### src/rtl/router_pkg.sv
// Shared router definitions: port count, address width and the port address type.
package router_pkg;
  localparam int NUM_PORTS = 4;
  localparam int ADDR_W    = 2;

  typedef logic [ADDR_W-1:0] port_addr_t;
endpackage

### src/rtl/router_sync_fifo.sv
// Generic synchronous FIFO: storage, wrapping pointers, exact occupancy count,
// full/empty flags. The read port shows the head entry combinationally.
module router_sync_fifo #(
  parameter int WIDTH = 34,
  parameter int DEPTH = 8
) (
  input  logic                       clk,
  input  logic                       reset,
  input  logic                       push,
  input  logic [WIDTH-1:0]           wr_data,
  input  logic                       pop,
  output logic [WIDTH-1:0]           rd_data,
  output logic [$clog2(DEPTH):0]     count,
  output logic                       full,
  output logic                       empty
);
  localparam int PW = $clog2(DEPTH);

  logic [WIDTH-1:0] mem [DEPTH];
  logic [PW-1:0]    wr_ptr;
  logic [PW-1:0]    rd_ptr;
  logic [PW:0]      count_q;
  logic             push_ok;
  logic             pop_ok;

  assign full    = (count_q == (PW+1)'(DEPTH));
  assign empty   = (count_q == '0);
  assign push_ok = push && !full;
  assign pop_ok  = pop && !empty;
  assign rd_data = mem[rd_ptr];
  assign count   = count_q;

  // Storage write; contents need no reset since count gates visibility.
  always_ff @(posedge clk) begin
    if (push_ok) begin
      mem[wr_ptr] <= wr_data;
    end
  end

  // Pointers wrap naturally at DEPTH (power of two); count follows push/pop.
  always_ff @(posedge clk) begin
    if (reset) begin
      wr_ptr  <= '0;
      rd_ptr  <= '0;
      count_q <= '0;
    end else begin
      if (push_ok) wr_ptr <= wr_ptr + 1'b1;
      if (pop_ok)  rd_ptr <= rd_ptr + 1'b1;
      case ({push_ok, pop_ok})
        2'b10:   count_q <= count_q + 1'b1;
        2'b01:   count_q <= count_q - 1'b1;
        default: count_q <= count_q;
      endcase
    end
  end
endmodule

### src/rtl/router_ingress_queue.sv
// Ingress queue ahead of the 4-port address demux router. Buffers {data, addr}
// words and replays each as a registered single-cycle din_en strobe.
// Optional feature macro: ROUTER_PORT_MASK_EN adds port_en[3:0]; a head word
// whose destination port is disabled stalls issue until that port is enabled.
module router_ingress_queue
  import router_pkg::*;
#(
  parameter int DATA_WIDTH = 32,
  parameter int DEPTH      = 8
) (
  input  logic                    clk,
  input  logic                    reset,
`ifdef ROUTER_PORT_MASK_EN
  input  logic [NUM_PORTS-1:0]    port_en,
`endif
  input  logic                    in_valid,
  input  logic [DATA_WIDTH-1:0]   in_data,
  input  port_addr_t              in_addr,
  output logic                    in_ready,
  input  logic                    out_ready,
  output logic [DATA_WIDTH-1:0]   din,
  output logic                    din_en,
  output port_addr_t              addr,
  output logic [$clog2(DEPTH):0]  count,
  output logic                    full,
  output logic                    empty
);
  localparam int EW = DATA_WIDTH + ADDR_W;

  logic [EW-1:0]         head;
  logic [DATA_WIDTH-1:0] head_data;
  port_addr_t            head_addr;
  logic                  head_allowed;
  logic                  push;
  logic                  pop;

  assign head_data = head[EW-1:ADDR_W];
  assign head_addr = head[ADDR_W-1:0];

`ifdef ROUTER_PORT_MASK_EN
  assign head_allowed = port_en[head_addr];
`else
  assign head_allowed = 1'b1;
`endif

  assign in_ready = !full && !reset;
  assign push     = in_valid && in_ready;
  assign pop      = !empty && out_ready && head_allowed && !reset;

  router_sync_fifo #(
    .WIDTH (EW),
    .DEPTH (DEPTH)
  ) u_fifo (
    .clk     (clk),
    .reset   (reset),
    .push    (push),
    .wr_data ({in_data, in_addr}),
    .pop     (pop),
    .rd_data (head),
    .count   (count),
    .full    (full),
    .empty   (empty)
  );

  // Issue register: load the head word on a pop, otherwise drive all-zero.
  always_ff @(posedge clk) begin
    if (reset) begin
      din    <= '0;
      addr   <= '0;
      din_en <= 1'b0;
    end else if (pop) begin
      din    <= head_data;
      addr   <= head_addr;
      din_en <= 1'b1;
    end else begin
      din    <= '0;
      addr   <= '0;
      din_en <= 1'b0;
    end
  end
endmodule

### config.mk
export PLATFORM = asap7
export DESIGN_NAME = router_ingress_queue
export DESIGN_NICKNAME = d
export VERILOG_FILES = /design/src/rtl/router_pkg.sv /design/src/rtl/router_sync_fifo.sv /design/src/rtl/router_ingress_queue.sv
export SDC_FILE = /design/constraint.sdc
export NUM_CORES = 1
export LEC_CHECK = 0
export BUFFER_PORTS_ARGS = -buffer_cell BUFx2_ASAP7_75t_R
export CORE_MARGIN = 0.5
export CORE_UTILIZATION = 54
export CORNER = TC
export CTS_CLUSTER_DIAMETER = 25
export DETAILED_ROUTE_END_ITERATION = 12
export PLACE_DENSITY_LB_ADDON = 0.2
export RECOVER_POWER = 100
export SLEW_MARGIN = 40
export SYNTH_ARGS = -nofsm -noshare
export SYNTH_HDL_FRONTEND = slang
export SYNTH_SLANG_ARGS = --single-unit
### constraint.sdc
# times in ps, capacitances in fF
create_clock -name clk -period 415 [get_ports clk]
set_input_delay 41.5 -clock clk [delete_from_list [all_inputs] [get_ports clk]]
set_output_delay 41.5 -clock clk [all_outputs]
set_load 2 [all_outputs]
==> reports/qor.tcl <==
set qor(share_clk_of_total_power_pct) 28.9
set qor(clkSlewWorstSetupHoldPaths_ps) 15
set qor(die_w_um) 20.5
set qor(hp-start) {in_data[12]}
set qor(maximum_frequency_from_static_timing_analysis_mhz) 2640
set qor(worst_pin_slew_ps) 243
set qor(postCtsSetupBuffers) 0
set qor(combinationalPowerShare_pct) 20.9
set qor(netlist.area_leader.share_pct) 45.1
set qor(drt_first_iter_violations) 228
set qor(grt_setup_unrepaired) {no}
set qor(finalNetCount) 1765
set qor(total_detailed_routing_wirelength_um) 3880
set qor(hold_viol_final) 0
set qor(worst_hold_path_type) {in -> reg}
set qor(final_core_util_pct) 59.0
set qor(fin_crit_ps) 378
set qor(ys_types) 27
set qor(path_class) {reg -> reg}
set qor(ios) 80
set qor(first_element_of_the_critical_path) {u_fifo.rd_ptr[0]$_SDFFE_PP0P_}
set qor(crit_required_ps) 494
set qor(stdcell_count) 1892
set qor(synthTopCellsByCount) {DFFHQNx1_ASAP7_75t_R, NAND2x1_ASAP7_75t_R, INVx1_ASAP7_75t_R}
set qor(tns_ps) 0
set qor(cell_internal_pwr_mw) 1.77
set qor(clockRootBuffer) {BUFx4_ASAP7_75t_R}
set qor(worstSetupEndpointType) {flip-flop}
set qor(grt_usage_pct) 11.3
set qor(tritoncts) {built}
set qor(cts-resized-gates) 0
set qor(worst_slew_margin_rel_pct) 24.2
set qor(path_max_fanout) 45
set qor(final_layout_size_suffix_gt1_share_pct) 33.9
set qor(critPathLaunchType) {flip-flop}
set qor(leakagePower_nw) 203
set qor(yosysSeqAreaShare_pct) 45.1
set qor(routed_length_per_placed_instance_um) 2.05
set qor(synth-async-reset-ratio_pct) 0
set qor(number_of_h_tree_levels) 2
set qor(clkSinkCount) 317
set qor(cell_area_power_density_mw_per_mm2) 10700
set qor(seq_power_share_pct) 50.2
set qor(critical_path.reg2reg.startpoint) {u_fifo.rd_ptr[0]$_SDFFE_PP0P_}
set qor(cts_buffers) 39
set qor(dieArea_um2) 420
set qor(dp_hpwl_um) 2050
set qor(outcome) {finished, final reports clean}
set qor(grt_overflow_total) 0
set qor(grt_pass1_wl_um) 6140
set qor(port_buffers) 79
set qor(remaining_drc_errors) 0
set qor(netSwitchingPower_uw) 621
set qor(routabilityCongestion) 0.530
set qor(dpl.cell_count) 1723
set qor(syn-num-nets) 1640
set qor(chipHeight_um) 20.5
set qor(num_rows) 72
set qor(cts_buffer_depth) 3
set qor(vias) 13900
set qor(max_cap_viols) 0
set qor(synthesized_instance_count) 1601
set qor(crit_arrival_ps) 458
set qor(slew_violations) 0
set qor(whs_ps) 4.52
set qor(finalPower_mw) 2.39
set qor(worstSkewPairLatency_ps) 97
set qor(layout.filler_cells) 1976
set qor(ys_seq_elements) 317
set qor(ys.warnings.count) 1
set qor(number_of_global_route_vias_before_repair) 12500
set qor(holdBufCountCts) 97
set qor(avgSynthCellArea_um2) 0.128
set qor(sw_frac_of_total_pct) 26.0
set qor(areaGrowthSynthToFinish_pct) 8.72
set qor(netlist_top_cells_area) {DFFHQNx1_ASAP7_75t_R, NAND2x1_ASAP7_75t_R, OA211x2_ASAP7_75t_R}
set qor(finalSetupViolCount) 0
set qor(antenna_left) 0
set qor(final.setup_skew_ps) 6.07
set qor(synth-main-ff-cell) {DFFHQNx1_ASAP7_75t_R}
set qor(syn-cell-area_um2) 205
set qor(power.ir.vdd_worst_mv) 2.67
set qor(yosysMostFrequentCell) {DFFHQNx1_ASAP7_75t_R}
set qor(final_min_period_over_clock_period_pct) 91.2
set qor(first_pass_iters) 3
set qor(antenna_cells_inserted) 0
set qor(initial_cell_density_of_the_core_pct) 54.3
set qor(maximum_number_of_pins_on_one_net_before_global_route_repair) 96
set qor(synth_top_cell_by_area) {DFFHQNx1_ASAP7_75t_R}
set qor(coreArea_um2) 378
set qor(detail_route.vias_per_cell) 7.33
## per-stage QoR
stage | instance area (um^2) | worst slack (ps)
floorplan | 205 | 51.5
global placement | 207 | 81.7
detailed placement | 207 | 77.2
CTS | 222 | 72.1
global route | 223 | 29.6
finish | 223 | 36.6
## state kept, by name (all words and copies together) (netlist names)
signal	count
u_fifo.mem	272
din	32
u_fifo.count	4
u_fifo.rd_ptr	3
u_fifo.wr_ptr	3
addr	2
din_en	1
## layer usage
layer  wire (um)  global-route usage [%]
M2          1640                    29.6
M3          1790                    21.5
M4           369                    2.15
M5            75                    1.95
M6             0                       0
M7             0                       0
## final cells by class
class                   count  area (um^2)  area share, %
well taps                 144         4.20           1.88
repair buffers            215         16.7           7.49
inverters                 185         8.11           3.64
clock buffers              62         8.69           3.90
flip-flops and latches    317         92.5           41.5
clock inverters             1       0.0729         0.0327
multi-input cells         968         92.7           41.6
## worst max-delay path: stages, from the launching register on
cell,delay (ps)
DFFHQNx3_ASAP7_75t_R,77
BUFx2_ASAP7_75t_R,55
BUFx24_ASAP7_75t_R,49
BUFx3_ASAP7_75t_R,55
NAND2x1_ASAP7_75t_R,28
OA211x2_ASAP7_75t_R,31
OR3x1_ASAP7_75t_R,17
AND3x1_ASAP7_75t_R,25
## power groups by stage
stage | Combinational (mW) | Clock [mW] | Sequential [mW]
3_5_place_dp | 0.475 | 0 | 1.23
5_1_grt | 0.526 | 0.727 | 1.21
2_1_floorplan | 0.431 | 0 | 1.22
3_3_place_gp | 0.470 | 0 | 1.23
6_report | 0.499 | 0.692 | 1.20
4_1_cts | 0.494 | 0.698 | 1.20
## kinds of logic after synthesis
family | after synthesis | share of synthesized area [%]
AND/OR/NAND/NOR | 545 | 23.6
AO/OA/AOI/OAI | 417 | 21.1
flip-flops | 317 | 45.1
buffers and inverters | 316 | 9.72
XOR/XNOR | 5 | 0.405
adder cells (fa/ha/maj) | 1 | 0.0995
## path summary, 6_finish.rpt
kind	endpoint	slack, ps	cells after the start
worst max-delay path	din[1]$_SDFF_PP0_	37	7
worst min-delay path	u_fifo.mem[7][14]$_DFFE_PP_	5	4
worst max register to register	din[1]$_SDFF_PP0_	37	7
worst min register to register	u_fifo.mem[7][1]$_DFFE_PP_	65	2
## cells in the final DEF, fill, tap and decap left out, types with 2 or more instances in the layout
cell,count
AND2x2_ASAP7_75t_R,4
XNOR2x1_ASAP7_75t_R,2
AND3x1_ASAP7_75t_R,41
BUFx3_ASAP7_75t_R,11
OAI21x1_ASAP7_75t_R,3
BUFx2_ASAP7_75t_R,211
XNOR2x2_ASAP7_75t_R,3
AO21x1_ASAP7_75t_R,108
BUFx4f_ASAP7_75t_R,5
INVx1_ASAP7_75t_R,184
OR4x1_ASAP7_75t_R,5
BUFx6f_ASAP7_75t_R,7
BUFx4_ASAP7_75t_R,5
NAND2x1_ASAP7_75t_R,277
BUFx8_ASAP7_75t_R,36
OA21x2_ASAP7_75t_R,136
AND4x1_ASAP7_75t_R,38
OA211x2_ASAP7_75t_R,138
OR3x1_ASAP7_75t_R,71
AO21x2_ASAP7_75t_R,30
NOR2x1_ASAP7_75t_R,107
DFFHQNx1_ASAP7_75t_R,315
Note: power is estimated with default switching activity, not from simulation.
